<file path="src/rtl/arb_pkg.sv">
// Shared types and mode encodings for the round-robin / fixed-priority arbiter.
package arb_pkg;

  typedef enum logic {ARB_IDLE, ARB_GRANT} arb_state_t;

  localparam logic MODE_FIXED = 1'b0;
  localparam logic MODE_RR    = 1'b1;

endpackage

</file>
<file path="src/rtl/priority_pick.sv">
// Combinational picker: one-hot of the highest set bit of 'in', zero when 'in' is empty.
module priority_pick #(
  parameter int N = 8
) (
  input  logic [N-1:0] in,
  output logic [N-1:0] out
);

  // Ascending scan so the last (highest) set bit overwrites any lower one.
  always_comb begin
    out = '0;
    for (int i = 0; i < N; i++) begin
      if (in[i]) begin
        out    = '0;
        out[i] = 1'b1;
      end
    end
  end

endmodule

</file>
<file path="src/rtl/rr_priority_arbiter.sv">
// N-requester arbiter with a registered one-hot grant, held until ack or request drop,
// selecting by fixed MSB-first priority or round-robin from a runtime mode input.
module rr_priority_arbiter
  import arb_pkg::*;
#(
  parameter  int N     = 8,
  localparam int IDX_W = $clog2(N)
) (
  input  logic             clk,
  input  logic             reset_n,
  input  logic             mode,
  input  logic [N-1:0]     req,
  input  logic             ack,
  output logic [N-1:0]     gnt,
  output logic             gnt_valid,
  output logic [IDX_W-1:0] gnt_idx
);

  arb_state_t       state;
  logic [IDX_W-1:0] ptr;

  logic             arbitrate;
  logic [N-1:0]     cand;
  logic [N-1:0]     rot;
  logic [N-1:0]     pick;
  logic [N-1:0]     win;
  logic [IDX_W-1:0] win_idx;
  logic [IDX_W-1:0] ptr_next;
  logic [IDX_W-1:0] k;
  int               shamt;

  // Rotating right by ptr+1 lands ptr on the top bit, so the highest-bit picker
  // searches ptr, ptr-1, ..., 0, N-1, ..., ptr+1; a zero shift gives fixed priority.
  always_comb begin
    arbitrate = 1'b0;
    cand      = '0;
    shamt     = 0;
    rot       = '0;
    win       = '0;
    win_idx   = '0;
    k         = '0;

    case (state)
      ARB_IDLE: begin
        arbitrate = 1'b1;
        cand      = req;
      end
      ARB_GRANT: begin
        arbitrate = ack || !(|(req & gnt));
        cand      = req & ~gnt;
      end
      default: ;
    endcase

    case (mode)
      MODE_FIXED: shamt = 0;
      MODE_RR:    shamt = int'(ptr) + 1;
      default:    shamt = 0;
    endcase

    for (int j = 0; j < N; j++) begin
      k      = IDX_W'((j + shamt) % N);
      rot[j] = cand[k];
    end

    for (int j = 0; j < N; j++) begin
      k      = IDX_W'((j + shamt) % N);
      win[k] = pick[j];
    end

    for (int i = 0; i < N; i++) begin
      if (win[i]) win_idx = IDX_W'(i);
    end

    ptr_next = (win_idx == '0) ? IDX_W'(N - 1) : (win_idx - IDX_W'(1));
  end

  priority_pick #(.N(N)) u_pick (
    .in  (rot),
    .out (pick)
  );

  // Outputs only change at arbitration edges; an empty candidate set returns to idle.
  always_ff @(posedge clk) begin
    if (!reset_n) begin
      state     <= ARB_IDLE;
      gnt       <= '0;
      gnt_valid <= 1'b0;
      gnt_idx   <= '0;
      ptr       <= IDX_W'(N - 1);
    end else if (arbitrate) begin
      if (|win) begin
        state     <= ARB_GRANT;
        gnt       <= win;
        gnt_valid <= 1'b1;
        gnt_idx   <= win_idx;
        ptr       <= ptr_next;
      end else begin
        state     <= ARB_IDLE;
        gnt       <= '0;
        gnt_valid <= 1'b0;
        gnt_idx   <= '0;
      end
    end
  end

endmodule

</file>
<file path="config.mk">
export PLATFORM = ihp-sg13g2
export DESIGN_NAME = rr_priority_arbiter
export DESIGN_NICKNAME = d
export VERILOG_FILES = /design/src/rtl/arb_pkg.sv /design/src/rtl/priority_pick.sv /design/src/rtl/rr_priority_arbiter.sv
export SDC_FILE = /design/constraint.sdc
export NUM_CORES = 1
export LEC_CHECK = 0
export ABC_AREA = 1
export BUFFER_PORTS_ARGS = -buffer_cell sg13g2_buf_1
export CORE_MARGIN = 20
export CORE_UTILIZATION = 56
export DETAILED_ROUTE_END_ITERATION = 6
export PLACE_DENSITY = 0.74
export SETUP_SLACK_MARGIN = 0.02
export SLEW_MARGIN = 20
export SYNTH_ARGS = -nofsm -noshare
export SYNTH_HDL_FRONTEND = slang
export SYNTH_SLANG_ARGS = --single-unit
</file>
<file path="constraint.sdc">
create_clock -name clk -period 1.7 [get_ports clk]
set_input_delay 0.17 -clock clk [delete_from_list [all_inputs] [get_ports clk]]
set_output_delay 0.17 -clock clk [all_outputs]
set_load 0.05 [all_outputs]
</file>
After elaboration in Yosys (flattened, before gate mapping)
Cells that the tools add are included.
{"block": "word_totals", "register_bits": 15, "input_bits": 12, "output_inout_bits": 12, "word_cells": 110}
{"block": "op_classes", "n_addsub": 9, "n_lt_le_gt_ge": 16, "n_mux": 61, "n_bitwise": 6, "n_reduce_logical": 14}
{"op": "$bwmux 8", "n": 7}
{"op": "$lt 3x4->1 const B", "n": 8}
{"op": "$mux 3", "n": 9}
{"op": "$and 8x8->8", "n": 3}
{"op": "$bmux 1 s3", "n": 8}
{"op": "$demux 1 s3", "n": 8}
{"op": "$ge 3x1->1 const B", "n": 8}
{"op": "$mux 1", "n": 19}
{"op": "$mux 8", "n": 2}
{"op": "$pmux 8 s2", "n": 1}
{"op": "$reduce_or 8->1", "n": 2}
{"op": "$add 3x3->3 const A", "n": 4}
{"op": "$logic_and 1x1->1", "n": 8}
{"op": "$not 8->8", "n": 1}
{"op": "$mux 7", "n": 1}
{"op": "$add 2x3->3 const A", "n": 2}
{"op": "$mux 6", "n": 1}
{"op": "$pmux 3 s2", "n": 1}
{"op": "$mux 5", "n": 1}
{"op": "$mux 4", "n": 1}
{"op": "$add 1x3->3 const A", "n": 1}
{"op": "$add 3x1->3 const B", "n": 1}
{"op": "$logic_not 3->1", "n": 1}
{"op": "$sub 3x1->3 const B", "n": 1}
{"op": "other kinds (6)", "n": 7}

Depth between registers and ports, before layout
Gate-level depths: netlist (run 1).
{"block": "logic_depth", "word_depth": 30, "ltp_mapped": 25, "ltp_nobuf": 25}

Cells and area by module
A second synthesis (run 1) with hierarchy kept.
{"block": "hier_totals", "hier_cells": 311, "area_unflattened_um2": 3244.0}
{"mod": "rr_priority_arbiter", "instances": 1, "cells_per_inst": 294, "area_per_inst_um2": 3111.6, "seq_area_each_um2": 734.8}
{"mod": "priority_pick", "instances": 1, "cells_per_inst": 17, "area_per_inst_um2": 132.5, "seq_area_each_um2": 0.0}

Worst setup path before layout (run 1)
No wires, ideal clock.
{"block": "synth_timing", "kind": "reg2reg", "startpoint": "register gnt_valid (netlist name)", "endpoint": "register ptr[2]", "setup_time_ns": 0.119, "arrival_time_ns": 1.742, "required_ns": 1.581, "slack_ns": -0.161, "path_stages_with_launch": 24, "path_buffers": 2, "period_less_slack_ns": 1.861, "cell_sequence": "dfrbpq_1 -> buf_2 -> nand2_1 -> nand2_1 -> nand2_1 -> nand2_1 -> nand2_1 -> nand2_2 -> nand2_1 -> nand2_2 -> nand2_2 -> nor2_2 -> nand3_1 -> buf_4 -> nor2_1 -> nor2_1 -> nand2_1 -> nor2_2 -> nand2_2 -> nand2_2 -> nand2_2 -> nor2b_2 -> nor2b_2 -> nand2_1"}
{"element": "end signal, assigned", "line": "rr_priority_arbiter.sv:90", "source": "ptr <= IDX_W'(N - 1);"}
{"element": "end signal, assigned", "line": "rr_priority_arbiter.sv:97", "source": "ptr <= ptr_next;"}
{"element": "end, declared", "line": "rr_priority_arbiter.sv:20", "source": "logic [IDX_W-1:0] ptr;"}

Worst setup path in the final report (run 1)
{"block": "layout_timing", "startpoint": "register ptr[0]", "endpoint": "register ptr[2]"}
{"block": "layout_between", "elab_chain_cells": 29, "elab_cells_between_ends": 93, "classes_between": "9 x add/sub; 16 x order compare; 56 x mux; 1 x bitwise; 11 x reduce/logical"}
{"element": "$add 3x1->3 *", "line": "rr_priority_arbiter.sv:57", "source": "MODE_RR: shamt = int'(ptr) + 1;"}
{"element": "$pmux 3 s2 *", "line": "rr_priority_arbiter.sv:55", "source": "case (mode)"}
{"element": "$add 2x3->3 / $bmux 1 s3 (equally long branches)", "line": "rr_priority_arbiter.sv:62, rr_priority_arbiter.sv:67, rr_priority_arbiter.sv:63"}
{"element": "$bmux 1 s3 / $mux 1 (equally long branches)", "line": "rr_priority_arbiter.sv:63", "source": "rot[j] = cand[k];"}
{"element": "$mux 1 (on tied branches)", "line": "rr_priority_arbiter.sv:63, priority_pick.sv:13"}
{"element": "$mux 2", "line": "priority_pick.sv:13", "source": "if (in[i]) begin"}
{"element": "$mux 3", "line": "priority_pick.sv:13"}
{"element": "$mux 4", "line": "priority_pick.sv:13"}
{"element": "[3 not listed]"}
{"element": "$mux 8", "line": "priority_pick.sv:13"}
{"element": "$and 8x8->8 (no source line)"}
{"element": "$bwmux 8 (6 in series)", "line": "rr_priority_arbiter.sv:68", "source": "win[k] = pick[j];"}
{"element": "$bwmux 8 *", "line": "rr_priority_arbiter.sv:68"}
{"element": "$mux 1", "line": "rr_priority_arbiter.sv:72", "source": "if (win[i]) win_idx = IDX_W'(i);"}
{"element": "$mux 3 (6 in series)", "line": "rr_priority_arbiter.sv:72"}
{"element": "$sub 3x1->3 / $logic_not 3->1 (equally long branches)", "line": "rr_priority_arbiter.sv:75", "source": "ptr_next = (win_idx == '0) ? IDX_W'(N - 1) : (win_idx - IDX_W'(1));"}
{"element": "$mux 3", "line": "rr_priority_arbiter.sv:75"}
Mark *: on every way between the ends. The rest lies on a longest branch, timed or not. The select of a mux whose other input is x is not followed.
A chain may end at the register's enable or synchronous reset.

==> results.ini, run 1 <==
[cells_and_area]
n_antenna_cell = 0
final_core_utilization = 0.907
design.final.nets = 629
layout-area-overhead-vs-synth_pct = 50.0
filler_cell_count = 210
layout.cells.most_common = sg13g2_buf_1
stdcell_area_mm2 = 0.00612
most-common-layout-cells = sg13g2_buf_1 (169), sg13g2_nand2_1 (77), sg13g2_nand2_2 (73)
share_of_layout_cells_above_drive_strength_1 = 0.312

[worst_setup_path]
critical_path_launch_point_type = flop
worst-endpoint-arrival_ps = 2140
largest_fanout_on_the_critical_path = 8
critical-path-top-delay-family = simple AND/OR/NAND/NOR gates
cp_num_buf_inv = 4
cpMaxStageDelayCell = sg13g2_dfrbpq_2
criticalPathCategory = reg -> reg
critical_path_cell_count = 23
path_cells = nor2_2, buf_2, nand2_2, nor2_2, a21oi_2, nand2_1, nand2_2, nand2_2, buf_2, inv_4, buf_4, nand3_1, nand2_1, nor2b_1, nand2_1, nor2_2, nand2_1, nor2_2, nand2_1, nand2_1, nand2_1, nand2_1, nand2_1
path_common_cell = sg13g2_nand2_1
r2r.worst_path.cells = 23
endpoint_kind = flop
critPathMaxStageDelay_ps = 220
cp.required_ps = 1770

[clocking]
tritoncts_num_sinks = 15
cts_inserted_buffers = 5
insertion_delay_ps = 190
max-clock-path-buffers = 2
cts_tree = built
htreeDepth = 2
clkSlewWorstSetupHoldPaths_ps = 40
cts_root_buffer = sg13g2_buf_4

[run_status]
failed_checks = setup timing
outcome = finished, violations left

[die]
fp.dieH_um = 125
core.rowCount = 21
core_area_mm2 = 0.00674
die_w_um = 125
floorplan.io_pins = 24
taps = 0
start_util = 0.605
die_area_mm2 = 0.0157

[power]
fin_total_pwr_mw = 3.98
p_leak_nw = 98.7
vdd.ir_drop.worst_mv = 13.6
p_per_area_mw_per_mm2 = 650

[drt]
route.vias.total = 3871
metal2_wire_length_um = 6460
routedWlPerCell_um = 23.9
residual_drc_count = 0
first_pass_iters = 5
post_drt_via_cell_ratio = 6.26
drt.antenna.violating_nets = 0
metal3WireLength_um = 5520
metal4_length_um = 2780
totalWireLength_um = 14800
top_layer = Metal5
drt_iter0_markers = 372

[synth]
syn-instance-count = 405
synth_seq_area_share = 0.180
synth.cell_area_mm2 = 0.00408
synth_largest_type_area_fraction = 0.217
avgSynthCellArea_um2 = 10.1
yosysWarnings = 1
synthDominantAreaCellType = sg13g2_nand2_1
synth_top_cells_by_area = sg13g2_nand2_1 (22%), sg13g2_dfrbpq_1 (18%), sg13g2_nand3_1 (15%)
synth_cell_type_count = 24
synth.ff_latch_count = 15

[timing]
worst_pin_slew_ps = 388
worst_relative_slew_slack = 0.845
minimum_clock_period_after_layout_ps = 2070
finalHoldViolCount = 0
timing.fmax_mhz = 484
setup_repair_after_global_routing_missed_its_margin = true
finClkSkew_ps = 6.94
post-route-worst-setup-slack_ps = -366
period_share = 1.22
finalMaxSlewViolations = 0
drv_fanout = 0
setup_viol = 15
fin_hold_ws_ps = 228

[run]
max_cap_violations = 0

[placed_design]
dp_hpwl_um = 8830
place.port_buffers = 23
pre_cts_slack_ps = -371
routabilityCongestion = 0.510
postPlaceCellArea_mm2 = 0.00536

[worst_hold_path]
hold-path-cell-count = 2
worstHoldPathType = in -> reg

[grt]
first_global_vias = 3307
globalRouteOverflowTotal = 0
grt_first_pass_wirelength_um = 20500
number_of_antenna_violations_at_the_first_check_in_global_routing = 0
total_routing_resource_utilization_after_global_routing = 0.112
pin_count_of_the_biggest_net_entering_global_routing = 9

-- through the flow --
stage | std cells | TNS [ps]
floorplan | 419 | 0
global placement | 570 | -2800
detailed placement | 570 | -3710
CTS | 608 | -927
global route | 618 | -5160
finish | 618 | -3450
-- cell families after synthesis --
group,after synthesis,share of synthesized area
AOI/OAI and AO/OA,37,0.0890
buffers and inverters,41,0.0827
DFF,15,0.180
other,1,0.00178
and+or+nand+nor,311,0.646
-- power breakdown --
group          total, mW  switching (mW)  internal [mW]
logic               3.02            1.85           1.17
registers          0.738          0.0735          0.665
clock network      0.216          0.0931          0.123
-- registers in the layout (all words and copies together) (netlist names) --
| signal | flops |
|---|---|
| gnt | 8 |
| gnt_idx | 3 |
| gnt_valid | 1 |
| ptr | 3 |
-- timing repair --
item / 4_1_cts / 5_1_grt
cloned: 0 / 0
resized for setup: 63 / 31
setup endpoints to repair: 15 / 15
setup buffers: 41 / 11
pin swaps: 36 / 20
hold buffers: 0 / 0
-- final cells by class --
cell class                      count  area (um2)  area share
Inverter                           30         200      0.0326
Clock inverter                      1        5.44    0.000890
Clock buffer                        7        87.1      0.0142
Multi-Input combinational cell    348        3290       0.537
Sequential cell                    15         740       0.121
Tie cell                           15         109      0.0178
Timing Repair Buffer              202        1690       0.276
-- synth_stat cells --
library cell     count
sg13g2_a21oi_1      18
sg13g2_a21oi_2       3
sg13g2_a221oi_1      2
sg13g2_and2_1        1
sg13g2_buf_1         3
sg13g2_buf_2         2
sg13g2_buf_4         3
sg13g2_buf_8         3
sg13g2_dfrbpq_1     15
sg13g2_inv_1        23
sg13g2_inv_2         5
sg13g2_inv_4         2
sg13g2_nand2_1     122
sg13g2_nand2_2      28
sg13g2_nand2b_1      2
sg13g2_nand3_1      68
sg13g2_nand4_1       1
sg13g2_nor2_1       46
sg13g2_nor2_2       27
sg13g2_nor2b_1       4
sg13g2_nor2b_2       5
sg13g2_nor3_1        7
sg13g2_o21ai_1      14
sg13g2_tiehi         1
-- final timing paths --
path | from | endpoint | slack [ps]
max reg2reg | ptr[0]$_SDFFE_PN1P_ | ptr[2]$_SDFFE_PN1P_ | -370
min reg2reg | gnt_idx[0]$_SDFFE_PN0P_ | gnt_idx[0]$_SDFFE_PN0P_ | 330
max | ptr[0]$_SDFFE_PN1P_ | ptr[2]$_SDFFE_PN1P_ | -370
min | reset_n | ptr[1]$_SDFFE_PN1P_ | 230
-- layer usage --
metal	global-route usage	up-vias
Metal1	-	1724
Metal2	0.299	1717
Metal3	0.159	426
Metal4	0.0111	4
Metal5	0	-
Power figures use the tool's default switching activity.
==> inputs of run 2 (changes only) <==
--- a/config.mk
+++ b/config.mk
@@ -7,10 +7,12 @@
 export LEC_CHECK = 0
 export ABC_AREA = 1
 export BUFFER_PORTS_ARGS = -buffer_cell sg13g2_buf_1
+export CELL_PAD_IN_SITES_DETAIL_PLACEMENT = 0
+export CELL_PAD_IN_SITES_GLOBAL_PLACEMENT = 1
 export CORE_MARGIN = 20
-export CORE_UTILIZATION = 56
+export CORE_UTILIZATION = 41
 export DETAILED_ROUTE_END_ITERATION = 6
-export PLACE_DENSITY = 0.74
+export PLACE_DENSITY = 0.75
 export SETUP_SLACK_MARGIN = 0.02
 export SLEW_MARGIN = 20
 export SYNTH_ARGS = -nofsm -noshare
==> run 2 against run 1 <==
The run still ends with setup timing unresolved. Hold slack got worse by 5.7 ps. Final area down 2.6%. Non-clock buffer count down 10. First-iteration DRC count decreased by 46%. Wire length fell by 22%. Critical path depth is 1 lower. Flip-flop and latch count stayed put. Clock skew fell by 1.4 ps.
==> results.ini, run 2 (same netlist as run 1, synthesis figures left out) <==
[worst_setup_path]
critPathCapture = ptr[2]$_SDFFE_PN1P_
reg2reg_from = ptr[0]$_SDFFE_PN1P_
slack_of_the_worst_reg_to_reg_path_ps = -280
worstSetupStartpoint = ptr[0]$_SDFFE_PN1P_
criticalPathCategory = reg -> reg
capturing_point_of_the_worst_reg2reg_path = ptr[2]$_SDFFE_PN1P_
path_common_cell = sg13g2_nand2_2
r2r.worst_path.cells = 22
cpMaxStageDelayCell = sg13g2_dfrbpq_2
worst-endpoint-arrival_ps = 2060
critPathMaxStageDelay_ps = 220
path_cells = nor2_2, buf_2, nand2_2, nor2_2, a21oi_2, buf_2, nand2_1, o21ai_1, buf_2, buf_1, buf_1, buf_1, nor2b_2, a21oi_2, nand2_2, nor2_2, nand2_2, nand2_2, nand2_2, nor2b_2, nor2b_2, nand2_1
endpoint_kind = flop
largest_fanout_on_the_critical_path = 6
cp.required_ps = 1770
critical_path_launch_point_type = flop

[power]
p_per_area_mw_per_mm2 = 619
power.share.switching = 0.492
power.share.sequential = 0.196
cell_internal_pwr_mw = 1.87
pwr-share-clk = 0.058
share_comb_of_total_power = 0.746
fin_total_pwr_mw = 3.69
p_leak_nw = 244
vdd.ir_drop.worst_mv = 9.56
power_switching_mw = 1.81

[cells_and_area]
largestRegisters = gnt x8, gnt_idx x3, ptr x3
n_antenna_cell = 0
regArea_um2 = 740
top_register = gnt
final_cells = 608
layout.cells.most_common = sg13g2_buf_1
largest_register_ff_count = 8
design.final.nets = 619
filler_cell_count = 574
most-common-layout-cells = sg13g2_buf_1 (163), sg13g2_nand2_1 (89), sg13g2_nand3_1 (68)
final_core_utilization = 0.634
layout-area-overhead-vs-synth_pct = 46.0
share_of_layout_cells_above_drive_strength_1 = 0.294
multi_input_area_mm2 = 0.00325

[placed_design]
routabilityCongestion = 0.472
place.port_buffers = 23
numPlacedInstances = 555
dp_hpwl_um = 9170

[timing]
finalMaxSlewViolations = 0
setup_repair_after_global_routing_missed_its_margin = true
timing.setup.tns_ps = -2310
drv_fanout = 0
finalHoldViolCount = 0
period_share = 1.17
post-route-worst-setup-slack_ps = -283
timing.fmax_mhz = 504
finClkSkew_ps = 5.55
minimum_clock_period_after_layout_ps = 1980
setup_viol = 15
worst_relative_slew_slack = 0.853
worst_pin_slew_ps = 369

[die]
start_util = 0.434
floorplan.io_pins = 24
core.rowCount = 25
taps = 0
die_area_mm2 = 0.0195
die_w_um = 140
core_area_mm2 = 0.00939
fp.dieH_um = 140

[clocking]
max-clock-path-buffers = 2
clkSlewWorstSetupHoldPaths_ps = 40
cts_inserted_buffers = 5
cts_hold_buffers = 0
tritoncts_num_sinks = 15
insertion_delay_ps = 190
cts_tree = built
htreeDepth = 2
cts_root_buffer = sg13g2_buf_4

[drt]
top_layer = Metal5
residual_drc_count = 0
route.vias.total = 3269
totalWireLength_um = 11600
drt_iter0_markers = 201
routedWlPerCell_um = 19.1
drt.antenna.violating_nets = 0
post_drt_via_cell_ratio = 5.38
metal3WireLength_um = 4780
first_pass_iters = 4
metal4_length_um = 560
metal2_wire_length_um = 6250

[grt]
pin_count_of_the_biggest_net_entering_global_routing = 9
grt_first_pass_wirelength_um = 18200
first_global_vias = 3112
globalRouteOverflowTotal = 0
number_of_antenna_violations_at_the_first_check_in_global_routing = 0
total_routing_resource_utilization_after_global_routing = 0.0793

[worst_hold_path]
worstHoldPathType = in -> reg
hold_path.startpoint = reset_n

[run_status]
outcome = finished, violations left
failed_checks = setup timing

[run]
max_cap_violations = 0

## run 2: cell count changes in the layout (fill, tap and decap cells not counted)
cell,previous run,this run
sg13g2_inv_2,8,10
sg13g2_nor2b_2,8,7
sg13g2_nand2_2,73,61
sg13g2_inv_4,4,3
sg13g2_buf_2,22,21
sg13g2_nand2_1,77,89
sg13g2_inv_1,19,18
sg13g2_buf_8,10,7
sg13g2_a21oi_2,11,13
sg13g2_buf_1,169,163
sg13g2_nor2b_1,1,2
sg13g2_a21oi_1,10,8
## run 2: worst max-delay path: cells and delay by family, from the launching register on
kind	cells	cell delay, ps
buf+inv	6	490
compound gates	3	190
simple gates	13	970
flops	1	220
## run 2: through the flow
stage / worst slack, ps / hold WS (ps) / instance area, um2
after floorplan: 1.42 / 257 / 4250
after global placement: -355 / 294 / 5270
after detailed placement: -378 / 300 / 5270
after CTS: -172 / 218 / 5730
after global routing: -421 / 219 / 5960
final: -283 / 222 / 5960
## run 2: worst min path at each step
| stage | endpoint | cells after the start |
|---|---|---|
| 2_1_floorplan | gnt[0]$_SDFFE_PN0P_ | 2 |
| 3_3_place_gp | gnt_idx[0]$_SDFFE_PN0P_ | 2 |
| 3_5_place_dp | gnt_idx[0]$_SDFFE_PN0P_ | 2 |
| 4_1_cts | ptr[1]$_SDFFE_PN1P_ | 2 |
| 5_1_grt | ptr[1]$_SDFFE_PN1P_ | 2 |
| 6_report | ptr[1]$_SDFFE_PN1P_ | 2 |
## run 2: power by group through the flow
stage	sequential (mW)	clock, mW	combinational [mW]
floorplan	0.886	0	1.36
global placement	0.716	0	2.30
finish	0.722	0.214	2.75
detailed placement	0.720	0	2.31
global route	0.733	0.238	2.98
CTS	0.722	0.218	2.54
## run 2: final cells by class
| cell class | count | area share |
|---|---|---|
| sequential | 15 | 0.124 |
| tie | 15 | 0.0183 |
| inverter | 30 | 0.0332 |
| clock inverter | 1 | 0.000914 |
| multi-input combinational | 348 | 0.546 |
| timing repair buffer | 192 | 0.263 |
| clock buffer | 7 | 0.0146 |
## run 2: repair_timing
action | CTS | global route
resized for setup | 44 | 29
pin swaps | 33 | 36
setup endpoints to repair | 15 | 15
hold endpoints to repair | 0 | 0
gates cloned | 0 | 0
setup buffers | 31 | 20
## run 2: layer usage
layer,GRT usage,up-vias
Metal1,-,1706
Metal2,0.206,1443
Metal3,0.120,118
Metal4,0.00120,2
Metal5,0,-
==> inputs of run 3 (changes only) <==
--- a/config.mk
+++ b/config.mk
@@ -6,15 +6,17 @@
 export NUM_CORES = 1
 export LEC_CHECK = 0
 export ABC_AREA = 1
+export ABC_CLOCK_PERIOD_IN_PS = 1700
 export BUFFER_PORTS_ARGS = -buffer_cell sg13g2_buf_1
 export CELL_PAD_IN_SITES_DETAIL_PLACEMENT = 0
 export CELL_PAD_IN_SITES_GLOBAL_PLACEMENT = 1
 export CORE_MARGIN = 20
-export CORE_UTILIZATION = 41
+export CORE_UTILIZATION = 40
 export DETAILED_ROUTE_END_ITERATION = 6
 export PLACE_DENSITY = 0.75
 export SETUP_SLACK_MARGIN = 0.02
 export SLEW_MARGIN = 20
 export SYNTH_ARGS = -nofsm -noshare
 export SYNTH_HDL_FRONTEND = slang
+export SYNTH_HIERARCHICAL = 1
 export SYNTH_SLANG_ARGS = --single-unit
==> run 3 against run 2 <==
The flow still finishes with violations (setup timing). Core utilization up 0.13 points. Combinational power fell by 13%. Global-route usage fell by 0.61 points. Critical endpoint is now ptr[0]$_SDFFE_PN1P_. Highest routed layer is now Metal4.
==> results.ini, run 3 <==
[worst_setup_path]
cp.required_ps = 1770
worst-endpoint-arrival_ps = 2350
largest_fanout_on_the_critical_path = 5
critical_path_launch_point_type = flop
criticalPathCategory = reg -> reg
endpoint_kind = flop

[die]
die_area_mm2 = 0.0169
core.rowCount = 23
start_util = 0.416
taps = 0
core_area_mm2 = 0.00780
die_w_um = 130
fp.dieH_um = 130
floorplan.io_pins = 24

[worst_hold_path]
worstHoldPathType = in -> reg

[synth]
synth_flop_cell = sg13g2_dfrbpq_1
avgSynthCellArea_um2 = 10.4
yosysWarnings = 4
synthDominantAreaCellType = sg13g2_dfrbpq_1
synth_largest_type_area_fraction = 0.227
synth.cell_area_mm2 = 0.00324
synth_most_common_cell = sg13g2_nand2_1
synth_top_cells_by_area = sg13g2_dfrbpq_1 (23%), sg13g2_nand2_1 (17%), sg13g2_o21ai_1 (11%)
synth_seq_area_share = 0.227
synth.ff_latch_count = 15
synth_cell_type_count = 28
synth_common_cells = sg13g2_nand2_1 (78), sg13g2_inv_1 (42), sg13g2_o21ai_1 (40), sg13g2_a21oi_1 (27), sg13g2_nand3_1 (19)
syn-instance-count = 311

[drt]
residual_drc_count = 0
drt.antenna.violating_nets = 0
drt_iter0_markers = 98
totalWireLength_um = 8880
post_drt_via_cell_ratio = 5.01
route.vias.total = 2442
routedWlPerCell_um = 18.2
first_pass_iters = 4

[power]
power_switching_mw = 1.51
power.share.switching = 0.453
vdd.ir_drop.worst_mv = 8.72
p_per_area_mw_per_mm2 = 673
power.share.sequential = 0.218
share_comb_of_total_power = 0.717
pwr-share-clk = 0.065
cell_internal_pwr_mw = 1.82
p_leak_nw = 202

[grt]
first_global_vias = 2526
number_of_antenna_violations_at_the_first_check_in_global_routing = 0
pin_count_of_the_biggest_net_entering_global_routing = 9
total_routing_resource_utilization_after_global_routing = 0.0732
globalRouteOverflowTotal = 0
grt_first_pass_wirelength_um = 14500

[timing]
fin_hold_ws_ps = 195
worst_relative_slew_slack = 0.903
timing.fmax_mhz = 439
period_share = 1.34
minimum_clock_period_after_layout_ps = 2280
setup_repair_after_global_routing_missed_its_margin = true
setup_viol = 15
post-route-worst-setup-slack_ps = -579
finClkSkew_ps = 6.50
finalHoldViolCount = 0
finalMaxSlewViolations = 0
drv_fanout = 0
worst_pin_slew_ps = 243
timing.setup.tns_ps = -6040

[run_status]
outcome = finished, violations left
failed_checks = setup timing

[clocking]
htreeDepth = 2
clkSlewWorstSetupHoldPaths_ps = 40
max-clock-path-buffers = 2
cts_inserted_buffers = 5
cts_tree = built
insertion_delay_ps = 190
tritoncts_num_sinks = 15
cts_root_buffer = sg13g2_buf_4

[placed_design]
place.port_buffers = 23
dp_hpwl_um = 6790
numPlacedInstances = 441
routabilityCongestion = 0.473
pre_cts_slack_ps = -661

[cells_and_area]
layout-area-overhead-vs-synth_pct = 52.9
n_antenna_cell = 0
most-common-layout-cells = sg13g2_buf_1 (136), sg13g2_nand2_1 (62), sg13g2_o21ai_1 (40)
share_of_layout_cells_above_drive_strength_1 = 0.244
design.final.nets = 498
final_cells = 487
final_core_utilization = 0.636
top_register = gnt
largest_register_ff_count = 8
largestRegisters = gnt x8, gnt_idx x3, ptr x3
layout.cells.most_common = sg13g2_buf_1

[run]
max_cap_violations = 0

==> run 3: cell types whose count changed in the layout (fill, tap and decap cells not counted), moves of 5 or more <==
cell            change
sg13g2_nand3_1     -49
sg13g2_nand2_2     -32
sg13g2_buf_1       -27
sg13g2_nand2_1     -27
sg13g2_nor2_2      -27
sg13g2_o21ai_1     +26
sg13g2_inv_1       +20
sg13g2_nor2_1      -18
sg13g2_a21oi_1      +8
sg13g2_nor3_2       +6
sg13g2_buf_2        -5
sg13g2_nor3_1       -5
==> run 3: logic make-up (layout without fill, tap and decap cells) <==
family / Yosys count / count (layout) / synth area share
AO/OA/AOI/OAI: 75 / 75 / 0.219
AND/OR/NAND/NOR: 160 / 160 / 0.418
multiplexers: 4 / 4 / 0.0224
buffers and inverters: 56 / 218 / 0.111
other: 1 / 15 / 0.00224
flip-flops: 15 / 15 / 0.227
==> run 3: power groups by stage <==
stage | Combinational [mW] | Clock (mW) | Sequential [mW]
global route | 2.64 | 0.241 | 0.736
CTS | 2.13 | 0.218 | 0.728
finish | 2.39 | 0.217 | 0.727
floorplan | 1.06 | 0 | 0.887
global placement | 1.89 | 0 | 0.728
detailed placement | 1.91 | 0 | 0.729
==> run 3: cell type report <==
class	instances	area, um2
clock inverters	1	5.44
tie cells	15	109
fillers	466	2840
inverters	49	307
flip-flops and latches	15	740
multi-input cells	239	2340
repair buffers	161	1380
clock buffers	7	87.1
==> run 3: worst paths after layout <==
kind | start | end | slack (ps) | cells after the start
worst max-delay path | ptr[0]$_SDFFE_PN1P_ | ptr[0]$_SDFFE_PN1P_ | -580 | 27
worst min register to register | gnt_idx[2]$_SDFFE_PN0P_ | gnt_idx[2]$_SDFFE_PN0P_ | 330 | 2
worst min-delay path | reset_n | ptr[0]$_SDFFE_PN1P_ | 200 | 2
worst max register to register | ptr[0]$_SDFFE_PN1P_ | ptr[0]$_SDFFE_PN1P_ | -580 | 27
==> run 3: timing repair <==
item / 4_1_cts / 5_1_grt
gates resized for setup: 21 / 45
setup buffers: 35 / 14
pin swaps: 14 / 25
hold buffers: 0 / 0
setup endpoints to repair: 15 / 15
==> run 3: stage by stage <==
stage	cell area (um2)	power, mW
floorplan	3400	1.94
global placement	4310	2.62
detailed placement	4310	2.64
CTS	4720	3.08
global route	4960	3.61
finish	4960	3.34
==> run 3: worst max-delay path, cell delays in order (launching register included) <==
cell,delay (ps)
sg13g2_dfrbpq_2,200
sg13g2_buf_8,80
sg13g2_nand2_2,50
sg13g2_a21oi_2,70
sg13g2_buf_1,80
sg13g2_buf_1,60
sg13g2_buf_1,70
sg13g2_buf_1,60
sg13g2_buf_1,60
sg13g2_buf_1,60
sg13g2_buf_1,60
sg13g2_buf_1,70
sg13g2_buf_1,70
sg13g2_buf_1,70
sg13g2_buf_1,60
sg13g2_buf_1,60
sg13g2_buf_1,110
sg13g2_inv_4,50
sg13g2_o21ai_1,70
sg13g2_nor3_2,90
sg13g2_nand2b_1,120
sg13g2_nor2b_2,90
sg13g2_nand2b_2,80
sg13g2_nand2_2,50
sg13g2_nand2_2,100
sg13g2_buf_1,90
sg13g2_nand2b_1,40
sg13g2_nand3_1,60
==> run 3: routing by layer <==
metal,share of wire,GRT usage,routed length [um]
Metal2,0.57,0.195,5020
Metal4,0.036,0.00332,320
Metal5,0,0,0
Metal3,0.40,0.107,3540
